<file path="src/rtl/powlib_ipmaxi_wrarb.sv">
// powlib_ipmaxi_wrarb: round-robin write arbiter in front of one AXI write master.
// Locks the grant for a whole requester transaction (capped at MAX_BURST beats)
// so the downstream master can pack contiguous beats into bursts.
// Optional feature: define POWLIB_IPMAXI_WRARB_TIMEOUT_EN to force a release
// after TIMEOUT consecutive idle cycles of the granted requester.

`ifndef POWLIB_BW
`define POWLIB_BW 8
`endif

module powlib_ipmaxi_wrarb #(
  parameter int unsigned N         = 2,
  parameter int unsigned B_AW      = 32,
  parameter int unsigned B_BPD     = 4,
  parameter int unsigned MAX_BURST = 128,
  parameter int unsigned TIMEOUT   = 16,
  localparam int unsigned B_DW     = `POWLIB_BW * B_BPD
) (
  input  logic                clk,
  input  logic                rst,
  input  logic [N*B_AW-1:0]   reqaddr,
  input  logic [N*B_DW-1:0]   reqdata,
  input  logic [N*B_BPD-1:0]  reqbe,
  input  logic [N-1:0]        reqlast,
  input  logic [N-1:0]        reqvld,
  output logic [N-1:0]        reqrdy,
  output logic [B_AW-1:0]     wraddr,
  output logic [B_DW-1:0]     wrdata,
  output logic [B_BPD-1:0]    wrbe,
  output logic                wrvld,
  input  logic                wrrdy,
  output logic [N-1:0]        gnt,
  output logic                busy
);

  localparam int unsigned PTR_W = $clog2(N);
  localparam int unsigned CNT_W = $clog2(MAX_BURST) + 1;

  localparam logic ST_IDLE = 1'b0;
  localparam logic ST_LOCK = 1'b1;

  // Reject parameter sets the arbiter is not built for.
  if (N < 2 || N > 8 || MAX_BURST < 1 || TIMEOUT < 1) begin : g_param_err
    $error("powlib_ipmaxi_wrarb: illegal parameter set");
  end

  logic             state_q, state_d;
  logic [N-1:0]     gnt_q, gnt_d;
  logic [PTR_W-1:0] gidx_q, gidx_d;
  logic [PTR_W-1:0] ptr_q, ptr_d;
  logic [CNT_W-1:0] cnt_q, cnt_d;

`ifdef POWLIB_IPMAXI_WRARB_TIMEOUT_EN
  localparam int unsigned IDLE_W = $clog2(TIMEOUT + 1);
  logic [IDLE_W-1:0] idle_q, idle_d;
`endif

  logic [B_AW-1:0]  addr_a [N];
  logic [B_DW-1:0]  data_a [N];
  logic [B_BPD-1:0] be_a   [N];

  logic             sel_found;
  logic [PTR_W-1:0] sel_idx;
  logic [PTR_W-1:0] cand;
  logic             accept_c;
  logic             last_c;
  logic             release_c;

  // Split the flat request buses into per-requester slices.
  for (genvar gi = 0; gi < int'(N); gi++) begin : g_slice
    assign addr_a[gi] = reqaddr[gi*B_AW +: B_AW];
    assign data_a[gi] = reqdata[gi*B_DW +: B_DW];
    assign be_a[gi]   = reqbe[gi*B_BPD +: B_BPD];
  end

  // Round-robin pick: first valid requester at or after ptr, wrapping N-1 -> 0.
  always_comb begin
    sel_found = 1'b0;
    sel_idx   = '0;
    cand      = '0;
    for (int k = 0; k < int'(N); k++) begin
      cand = PTR_W'((int'(ptr_q) + k) % int'(N));
      if (!sel_found && reqvld[cand]) begin
        sel_found = 1'b1;
        sel_idx   = cand;
      end
    end
  end

  // Downstream mux of the granted slice; everything is quiet while idle.
  always_comb begin
    wraddr = '0;
    wrdata = '0;
    wrbe   = '0;
    wrvld  = 1'b0;
    reqrdy = '0;
    if (state_q == ST_LOCK) begin
      wraddr = addr_a[gidx_q];
      wrdata = data_a[gidx_q];
      wrbe   = be_a[gidx_q];
      wrvld  = reqvld[gidx_q];
      reqrdy = gnt_q & {N{wrrdy}};
    end
  end

  assign accept_c = wrvld & wrrdy;
  assign last_c   = reqlast[gidx_q];

  // Next-state: grant in IDLE, count beats and decide release in LOCK.
  always_comb begin
    state_d   = state_q;
    gnt_d     = gnt_q;
    gidx_d    = gidx_q;
    ptr_d     = ptr_q;
    cnt_d     = cnt_q;
    release_c = 1'b0;
`ifdef POWLIB_IPMAXI_WRARB_TIMEOUT_EN
    idle_d    = idle_q;
`endif
    case (state_q)
      ST_IDLE: begin
        cnt_d = '0;
`ifdef POWLIB_IPMAXI_WRARB_TIMEOUT_EN
        idle_d = '0;
`endif
        if (sel_found) begin
          state_d = ST_LOCK;
          gnt_d   = N'(1) << sel_idx;
          gidx_d  = sel_idx;
        end
      end
      ST_LOCK: begin
        if (accept_c) begin
          cnt_d = cnt_q + CNT_W'(1);
          if (last_c || (cnt_q == CNT_W'(MAX_BURST - 1))) begin
            release_c = 1'b1;
          end
        end
`ifdef POWLIB_IPMAXI_WRARB_TIMEOUT_EN
        if (reqvld[gidx_q]) begin
          idle_d = '0;
        end else begin
          idle_d = idle_q + IDLE_W'(1);
          if (idle_d == IDLE_W'(TIMEOUT)) begin
            release_c = 1'b1;
          end
        end
`endif
        if (release_c) begin
          state_d = ST_IDLE;
          gnt_d   = '0;
          ptr_d   = (gidx_q == PTR_W'(N - 1)) ? '0 : gidx_q + PTR_W'(1);
`ifdef POWLIB_IPMAXI_WRARB_TIMEOUT_EN
          idle_d  = '0;
`endif
        end
      end
      default: begin
        state_d = ST_IDLE;
        gnt_d   = '0;
      end
    endcase
  end

  // State register; reset drops any grant immediately.
  always_ff @(posedge clk or negedge rst) begin
    if (!rst) begin
      state_q <= ST_IDLE;
      gnt_q   <= '0;
      gidx_q  <= '0;
      ptr_q   <= '0;
      cnt_q   <= '0;
`ifdef POWLIB_IPMAXI_WRARB_TIMEOUT_EN
      idle_q  <= '0;
`endif
    end else begin
      state_q <= state_d;
      gnt_q   <= gnt_d;
      gidx_q  <= gidx_d;
      ptr_q   <= ptr_d;
      cnt_q   <= cnt_d;
`ifdef POWLIB_IPMAXI_WRARB_TIMEOUT_EN
      idle_q  <= idle_d;
`endif
    end
  end

  assign gnt  = gnt_q;
  assign busy = (state_q == ST_LOCK);

endmodule

</file>
<file path="config.mk">
export PLATFORM = ihp-sg13g2
export DESIGN_NAME = powlib_ipmaxi_wrarb
export DESIGN_NICKNAME = d
export VERILOG_FILES = /design/src/rtl/powlib_ipmaxi_wrarb.sv
export SDC_FILE = /design/constraint.sdc
export NUM_CORES = 1
export LEC_CHECK = 0
export ABC_AREA = 1
export BUFFER_PORTS_ARGS = -buffer_cell sg13g2_buf_4
export CAP_MARGIN = 20
export CORE_MARGIN = 25
export CORE_UTILIZATION = 41
export CTS_BUF_LIST = sg13g2_buf_8
export CTS_CLUSTER_DIAMETER = 40
export DETAILED_ROUTE_END_ITERATION = 16
export PLACE_DENSITY = 0.94
export SYNTH_ARGS = -nofsm -noshare
export SYNTH_HDL_FRONTEND = slang
export SYNTH_SLANG_ARGS = --single-unit
</file>
<file path="constraint.sdc">
create_clock -name clk -period 1.5 [get_ports clk]
set_clock_uncertainty 0.15 [all_clocks]
set_input_delay 0.075 -clock clk [delete_from_list [all_inputs] [get_ports clk]]
set_output_delay 0.075 -clock clk [all_outputs]
set_load 0.01 [all_outputs]
</file>
==> results of run 1 <==
-- area by class of cell --
type	instances	area (um2)	share of cell area
inverter	80	435	0.0682
clock buffer	3	70.8	0.0111
multi-input combinational	194	1750	0.275
timing repair buffer	260	3490	0.546
clock inverter	1	5.44	0.000852
sequential	13	637	0.0997
-- report_power, final --
group | switching, mW | internal (mW) | total, mW
Clock | 0.0908 | 0.150 | 0.241
Sequential | 0.0601 | 0.602 | 0.663
Combinational | 1.40 | 1.40 | 2.81
-- flip-flops by register name, indices dropped and copies added, names as in the netlist --
signal / flops
busy: 1
cnt_q: 8
gidx_q: 1
gnt: 2
ptr_q: 1
-- cells in the final DEF, fill, tap and decap left out, types with 2 or more instances in the layout --
master      n
buf_4     216
inv_1      81
a21oi_1    74
o21ai_1    72
buf_1      31
nand2_1    15
dfrbpq_1   13
buf_2      12
nor2_1     11
nand2_2     4
nor3_1      4
nand3_1     4
buf_8       3
nor3_2      2
nor2_2      2
-- critical path: stages (launching register included) --
cell      delay [ps]
dfrbpq_1         240
buf_2            150
buf_1            160
buf_1            180
o21ai_1          110
a21oi_1           80
buf_4            110
-- metal layers --
layer / global-route usage / vias to the layer above / part of all wire / routed length (um)
Metal1: - / 1495 / - / -
Metal2: 0.305 / 1289 / 0.50 / 8230
Metal4: 0.00152 / 0 / 0.045 / 741
Metal5: 0 / - / 0 / 0
Metal3: 0.173 / 132 / 0.45 / 7370
-- stage by stage --
stage	power (mW)	area [um2]	setup WS (ps)
finish	3.71	6390	104
global route	3.95	6390	16.1
CTS	3.69	6370	76.6
detailed placement	3.43	6280	228
global placement	3.33	6280	295
floorplan	1.79	3060	478
-- timing repair --
action / in CTS / in global routing
setup endpoints to repair: 0 / 20
endpoints found under the hold margin: 4 / 0
hold buffers: 1 / 0
resized for setup: 0 / 9
-- worst paths after layout --
| check | from | end | depth (start not counted) |
|---|---|---|---|
| max | gidx_q | wraddr[25] | 6 |
| min | reqvld[1] | busy | 3 |
| max reg2reg | busy | cnt_q[6] | 5 |
| min reg2reg | cnt_q[6] | cnt_q[6] | 2 |
| max in group asynchronous | rst | gnt[0] | 4 |
| min in group asynchronous | rst | cnt_q[3] | 2 |
-- cells by family after synthesis --
group,after synthesis,share of synthesized area
AOI/OAI and AO/OA,147,0.437
buffers and inverters,106,0.217
DFF,13,0.208
and+or+nand+nor,47,0.137
==> summary.md, run 1 <==
| Metric | Value |
|---|---|
| Most common cell in the synthesized netlist | inv_1 |
| Period utilisation layout | 0.931 |
| Routed wire length | approximately 16000 um |
| Post-synth top cells | 80 x inv_1, 74 x a21oi_1, 72 x o21ai_1, 20 x buf_1, 15 x nand2_1 |
| Worst hold slack | between 60 and 70 ps |
| Routed Antenna Nets | 0 |
| # fillers | 231 |
| Finished Layout Cells | about 550 |
| Vias in the first global route | 2752 |
| Max VDD drop | ~0.008 V |
| Overflow after GRT | 0 |
| Predominant post-synthesis flop cell | dfrbpq_1 |
| Area Overhead vs Synth | 109% |
| Via density per instance | between 5 and 6 |
| Clock slew seen by the registers of the worst setup and hold paths | ~30 ps |
| Max_cap viols | 0 |
| Detailed Routing Iterations Pass 1 | 4 |
| Inserted Clock Buffers | 3 |
| DP Wirelength | ~15000 um |
| Well Taps | 0 |
| Critical path class | reg -> out |
| Syn_area_per_cell | a little under 10 um2 |
| Die ar. | 18600 um2 |
| Synth area leader | a21oi_1 |
| ANT cells | 0 |
| DR vias | ~2900 |
| Final Setup Violations | 0 |
| Register area share after synthesis | 0.208 |
| Syn Std Cell Area | between 3000 and 4000 um2 |
| Pleak | approximately 130 nW |
| Routed WL per cell | about 30 um |
| Syn Nets | 456 |
| Nets | between 600 and 700 |
| Drt initial violations | between 200 and 300 |
| Global-route wire length before repair | around 22000 um |
| Initial antenna violation count | 0 |
| Worst slew margin | 0.930 |
| CTS tree | done |
| Yosys warns | 1 |
| Routability cong. | approximately 0.63 |
| CTS max path bufs | 2 |
| Top cell type's share of synthesized area | 0.220 |
| CP Launch Type | register |
| Final Hold Viols | 0 |
| Worst Path Arrival | around 1200 ps |
| Share of cells above drive strength 1 | 0.437 |
| Clock tree sinks | 13 |
| Flops & latches, synth | 13 |
| Max-fanout violation count | 0 |
| Starting Density | 0.430 |
| Worst Hold Class | in -> reg |
| Clk Latency, worst-skew pair | about 130 ps |
| Setup bufs post-CTS | 0 |
| Max Clock Freq | slightly above 0.7 GHz |
| Final slew viol count | 0 |
| Worst setup EP type | output port |
| Largest cells by area after synthesis | a21oi_1 22%, o21ai_1 21%, dfrbpq_1 21% |
| Minimum clock period | 1400 ps |
| Root Buffer | buf_8 |
| CP Data Required Time | 1270 ps |
| Core area | about 7000 um2 |
| PortBufs | 216 |
| Power per cell area | about 580 nW/um2 |
| Max FO, Critical Path | 8 |
| I/O Pins | ~220 |
| FP Rows | 22 |
| Pin count of the biggest net entering global routing | 9 |
| Final core occ | 0.899 |
| DRC violations left | 0 |
| Die Wd | about 140 um |
| CTS HTree Levels | 1 |
| GRT Overall Usage | 0.116 |
| Distinct cells, synth | 20 |
| Worst-Margin Slew | 176 ps |
| Cell count after placement | about 550 |
| Die Height | about 140 um |
| TNS Setup | 0 ps |
| R2R setup slack | ~240 ps |
| Run status | finished clean |
| Syn Inst Count | approximately 310 |
| Unrepaired setup endpoints after global routing | false |
(Power assumes the default switching activity.)
==> inputs of run 2 (changes only) <==
Settings changed: CORE_ASPECT_RATIO set to 1.1.
==> run 2 against run 1 <==
Against the previous run:
- first-iteration DRC count is 12% lower
- worst hold slack lost 53 ps
- die area about the same
- critical path type unchanged
- sequential share of layout area increased by 0.091 points
- combinational power about the same
- global-route usage rose by 0.084 points
- maximum frequency up 1.4%
- via count increased by 0.75%
- register-to-register slack improved by 20 ps
- utilization is 0.68 points lower
- cell count shrank 0.73%
- largest cell class unchanged
- critical path depth unchanged
==> summary.md, run 2 (synthesized netlist as in run 1, its figures left out) <==
| Metric | Value |
|---|---|
| Run status | finished clean |
| Critical Path End | wraddr[5] |
| Worst-Margin Slew | about 190 ps |
| CP delay by family, top | buffers and inverters |
| Number of cells on the critical path | 6 |
| Max_cap viols | 0 |
| Worst-path cell with the longest stage delay | dfrbpq_1 |
| Max FFs per register | 8 |
| Initial antenna violation count | 0 |
| Worst setup EP type | output port |
| Max layer used | Metal4 |
| Pleak | roughly 130 nW |
| Root Buffer | buf_8 |
| Routed WL per cell | about 30 um |
| Core area | ~7000 um2 |
| Cells along the critical path | buf_1 -> buf_1 -> buf_1 -> o21ai_1 -> a21oi_1 -> buf_4 |
| Reg2reg end | cnt_q[2] |
| TNS Setup | 0 ps |
| Worst Hold Class | in -> async |
| Most flop-heavy register | cnt_q |
| Post-CTS Resized | 0 |
| Buf/Inv on CP | 4 |
| Setup bufs post-CTS | 0 |
| Die Wd | roughly 130 um |
| Die Height | between 100 and 150 um |
| Well Taps | 0 |
| Inserted Clock Buffers | 3 |
| Nets | a little under 700 |
| CTS max path bufs | 2 |
| Routed Antenna Nets | 0 |
| Share of cells above drive strength 1 | 0.420 |
| Detailed Routing Iterations Pass 1 | 4 |
| PortBufs | around 220 |
| FF+latch area | about 640 um2 |
| Final Setup Violations | 0 |
| R2R setup slack | around 260 ps |
| Routability cong. | 0.687 |
| Most common cell after layout, fill and taps aside | buf_4 |
| Final slew viol count | 0 |
| Via density per instance | roughly 5.4 |
| Unrepaired setup endpoints after global routing | false |
| CTS tree | done |
| Global-route wire length before repair | ~23000 um |
| Clock tree sinks | 13 |
| Drt initial violations | approximately 220 |
| CP Data Required Time | around 1300 ps |
| Pin count of the biggest net entering global routing | 9 |
| DP Wirelength | 15100 um |
| Worst slew margin | 0.926 |
| Overflow after GRT | 0 |
| Clk Latency, worst-skew pair | 130 ps |
| Area Overhead vs Synth | 107% |
| # fillers | 242 |
| CP startpoint | gidx_q |
| Final Hold Viols | 0 |
| DRC violations left | 0 |
| DR vias | 2938 |
| Critical path class | reg -> out |
| Max-fanout violation count | 0 |
| Max Clock Freq | 0.726 GHz |
| Max FO, Critical Path | 8 |
| Max VDD drop | 0.00686 V |
| Total length of routed Metal3 wires | between 7000 and 8000 um |
| CTS Hold Bufs | 0 |
| CTS HTree Levels | 1 |
| Clock slew seen by the registers of the worst setup and hold paths | 30 ps |
| Starting Density | 0.431 |
| CP Launch Type | register |
| Slowest stage delay, CP | around 200 ps |
| R2R Path Start | busy |
| ANT cells | 0 |
| R2R depth | 7 |
| Final core occ | 0.892 |
| Minimum clock period | ~1400 ps |
| Die ar. | about 19000 um2 |
| Power per cell area | 580 nW/um2 |
| GRT Overall Usage | 0.117 |
| Most frequent CP cell | buf_1 |
| Worst Path Arrival | between 1000 and 1500 ps |
| Most frequent cells in the layout | 216 x buf_4, 81 x inv_1, 74 x a21oi_1 |
| DRT Metal2 WL | around 8500 um |
| Period utilisation layout | 0.918 |
| I/O Pins | about 220 |
| Routed wire length | roughly 16000 um |
| Area of the multi-input gates | between 1500 and 2000 um2 |
| FP Rows | 23 |
| Metal4 WL post-DR | just under 600 um |
| Vias in the first global route | between 2000 and 3000 |
## run 2: power by group
part,switching [mW],internal (mW)
logic,1.41,1.37
clock network,0.0839,0.150
registers,0.0536,0.603
## run 2: how the worst min path moves through the flow
stage | startpoint | to | slack [ps] | cells after the start
finish | rst | gnt[1] | 10 | 1
CTS | rst | cnt_q[0] | 4 | 1
floorplan | rst | busy | 20 | 0
global route | rst | gnt[1] | 9 | 1
detailed placement | rst | gnt[1] | 140 | 1
global placement | rst | gnt[1] | 130 | 1
## run 2: cell type report
cell class	instances	share of cell area
inverters	80	0.0688
flip-flops and latches	13	0.101
clock inverters	1	0.000860
repair buffers	256	0.541
multi-input cells	194	0.277
clock buffers	3	0.0112
## run 2: worst register-to-register path, stage delays in order, from the launching register on
cell and delay [ps]:
dfrbpq_1 280, nand2_2 100, nor3_2 120, buf_1 200
nand2b_2 90, inv_1 60, nor2_1 50, nor3_2 70
## run 2: metrics by stage
stage	instances	total power [mW]	worst slack (ps)	instance area (um2)	hold slack, ps
3_3_place_gp	543	3.32	298	6250	125
5_1_grt	547	3.90	2.01	6330	9.28
4_1_cts	547	3.66	118	6330	4.46
3_5_place_dp	543	3.41	270	6250	137
2_1_floorplan	313	1.79	478	3060	22.0
6_report	547	3.67	123	6330	11.4
## run 2: layer usage
layer | vias to the layer above | GRT usage
Metal5 | - | 0
Metal3 | 110 | 0.180
Metal1 | 1481 | -
Metal4 | 0 | 0.00199
Metal2 | 1347 | 0.299
==> inputs of run 3 (changes only) <==
Settings changed: CTS_BUF_LIST sg13g2_buf_8 to sg13g2_buf_2 sg13g2_buf_4 sg13g2_buf_8.
==> run 3 against run 2 <==
Against the previous run:
- worst setup slack got worse by 18 ps
- sequential power about the same
- combinational power about the same
- die area did not move
- register-to-register slack got worse by 20 ps
- cell count grew 0.37%
- total power is 1.9% lower
- sequential cell count did not move
- via count is 0.41% lower
- utilization rose by 0.26 points
- critical path type unchanged
- largest power group unchanged
- highest routed layer is now Metal5
==> summary.md, run 3 (synthesized netlist as in run 1, its figures left out) <==
| Metric | Value |
|---|---|
| Run status | finished clean |
| PortBufs | approximately 220 |
| Most flop-heavy register | cnt_q |
| Worst hold slack | roughly 11 ps |
| Routed wire length | between 15000 and 20000 um |
| Final slew viol count | 0 |
| Metal4 WL post-DR | a little over 700 um |
| Worst setup EP type | output port |
| Minimum clock period | 1390 ps |
| Pleak | approximately 130 nW |
| R2R depth | 7 |
| Well Taps | 0 |
| Inserted Clock Buffers | 3 |
| Routed Antenna Nets | 0 |
| Worst-Margin Slew | ~190 ps |
| Most common cell after layout, fill and taps aside | buf_4 |
| Final Hold Viols | 0 |
| Die Height | 141 um |
| Via density per instance | roughly 5.3 |
| DRC violations left | 0 |
| Power per cell area | between 500 and 600 nW/um2 |
| DR vias | between 2000 and 3000 |
| Routability cong. | just under 0.7 |
| CP Data Required Time | about 1300 ps |
| Share of cells above drive strength 1 | 0.432 |
| R2R setup slack | around 240 ps |
| Clock slew seen by the registers of the worst setup and hold paths | roughly 50 ps |
| Max_cap viols | 0 |
| Cells on Worst Hold Path | 3 |
| Vias in the first global route | around 2800 |
| Pin count of the biggest net entering global routing | 9 |
| R2R Path Start | busy |
| Final Setup Violations | 0 |
| Critical path class | reg -> out |
| Cell count after placement | 543 |
| CTS HTree Levels | 1 |
| Global-route wire length before repair | 23000 um |
| Max VDD drop | 0.00506 V |
| Period utilisation layout | 0.930 |
| Area Overhead vs Synth | 108% |
| Detailed Routing Iterations Pass 1 | 4 |
| DRT Metal2 WL | approximately 8500 um |
| Worst Hold Class | in -> reg |
| Max FO, Critical Path | 8 |
| Routed WL per cell | between 30 and 40 um |
| Die Wd | about 130 um |
| DP Wirelength | between 15000 and 20000 um |
| Reg2reg end | cnt_q[2] |
| Finished Layout Cells | roughly 550 |
| Drt initial violations | 291 |
| Hold_sp | reqvld[0] |
| Total length of routed Metal3 wires | around 7300 um |
| Max-fanout violation count | 0 |
| Worst Path Arrival | between 1000 and 1500 ps |
| Max FFs per register | 8 |
| CTS tree | done |
| Nets | slightly below 700 |
| Max Clock Freq | 0.717 GHz |
| CP Launch Type | register |
| Initial antenna violation count | 0 |
| FP Rows | 23 |
| Unrepaired setup endpoints after global routing | false |
| Die ar. | roughly 19000 um2 |
| Root Buffer | buf_4 |
| ANT cells | 0 |
| Overflow after GRT | 0 |
| Clock tree sinks | 13 |
| I/O Pins | 217 |
| Endpoint, Worst Hold | busy |
| TNS Setup | 0 ps |
| Starting Density | 0.431 |
| CTS max path bufs | 2 |
| Most frequent cells in the layout | 219 x buf_4, 81 x inv_1, 74 x a21oi_1 |
| Clk Latency, worst-skew pair | between 150 and 200 ps |
| Worst slew margin | 0.923 |
| GRT Overall Usage | 0.117 |
| Core area | 7090 um2 |
## run 3: changes by cell type in the layout (fill, tap and decap cells not counted), sizes merged
cell	delta
dlygate4sd3	+2
## run 3: timing repair
action | in CTS | in global routing
endpoints found under the hold margin | 7 | 0
setup buffers | 0 | 0
hold buffers | 2 | 0
endpoints found under the setup margin | 0 | 34
gates resized for setup | 0 | 7
## run 3: report_power, final
part | internal, mW | switching [mW]
Sequential | 0.600 | 0.0535
Combinational | 1.39 | 1.40
Clock | 0.0759 | 0.0765
## run 3: metal layers
layer | share of wire | GRT usage | up-vias
Metal1 | - | - | 1486
Metal2 | 0.51 | 0.301 | 1311
Metal3 | 0.44 | 0.179 | 127
Metal4 | 0.043 | 0.00274 | 2
Metal5 | 0.00042 | 0 | -
## run 3: how the worst max path moves through the flow
stage	startpoint	end	cells past startpoint
global placement	gidx_q	wraddr[5]	6
CTS	gidx_q	wrdata[18]	6
finish	gidx_q	wraddr[5]	6
floorplan	busy	cnt_q[2]	8
detailed placement	gidx_q	wraddr[5]	6
global route	gidx_q	wraddr[5]	6
## run 3: layout make-up
class | instances | area [um2]
Fill cell | 236 | 746
Clock buffer | 3 | 43.5
Multi-Input combinational cell | 194 | 1750
Timing Repair Buffer | 258 | 3470
Inverter | 80 | 435
Clock inverter | 1 | 5.44
Sequential cell | 13 | 637
## run 3: metrics by stage
stage          total power [mW]   util  area, um2  setup slack (ps)
2_1_floorplan              1.79      -       3060               478
3_3_place_gp               3.32  0.882       6250               298
3_5_place_dp               3.41  0.882       6250               270
4_1_cts                    3.58  0.893       6340              59.5
5_1_grt                    3.83  0.895       6350              4.36
6_report                   3.60  0.895       6350               105
## run 3: worst max-delay path, cell delays in order (launching register included)
cell      delay, ps
dfrbpq_1        210
buf_1           160
buf_1           170
buf_2           150
o21ai_1          80
a21oi_1         100
buf_4           120
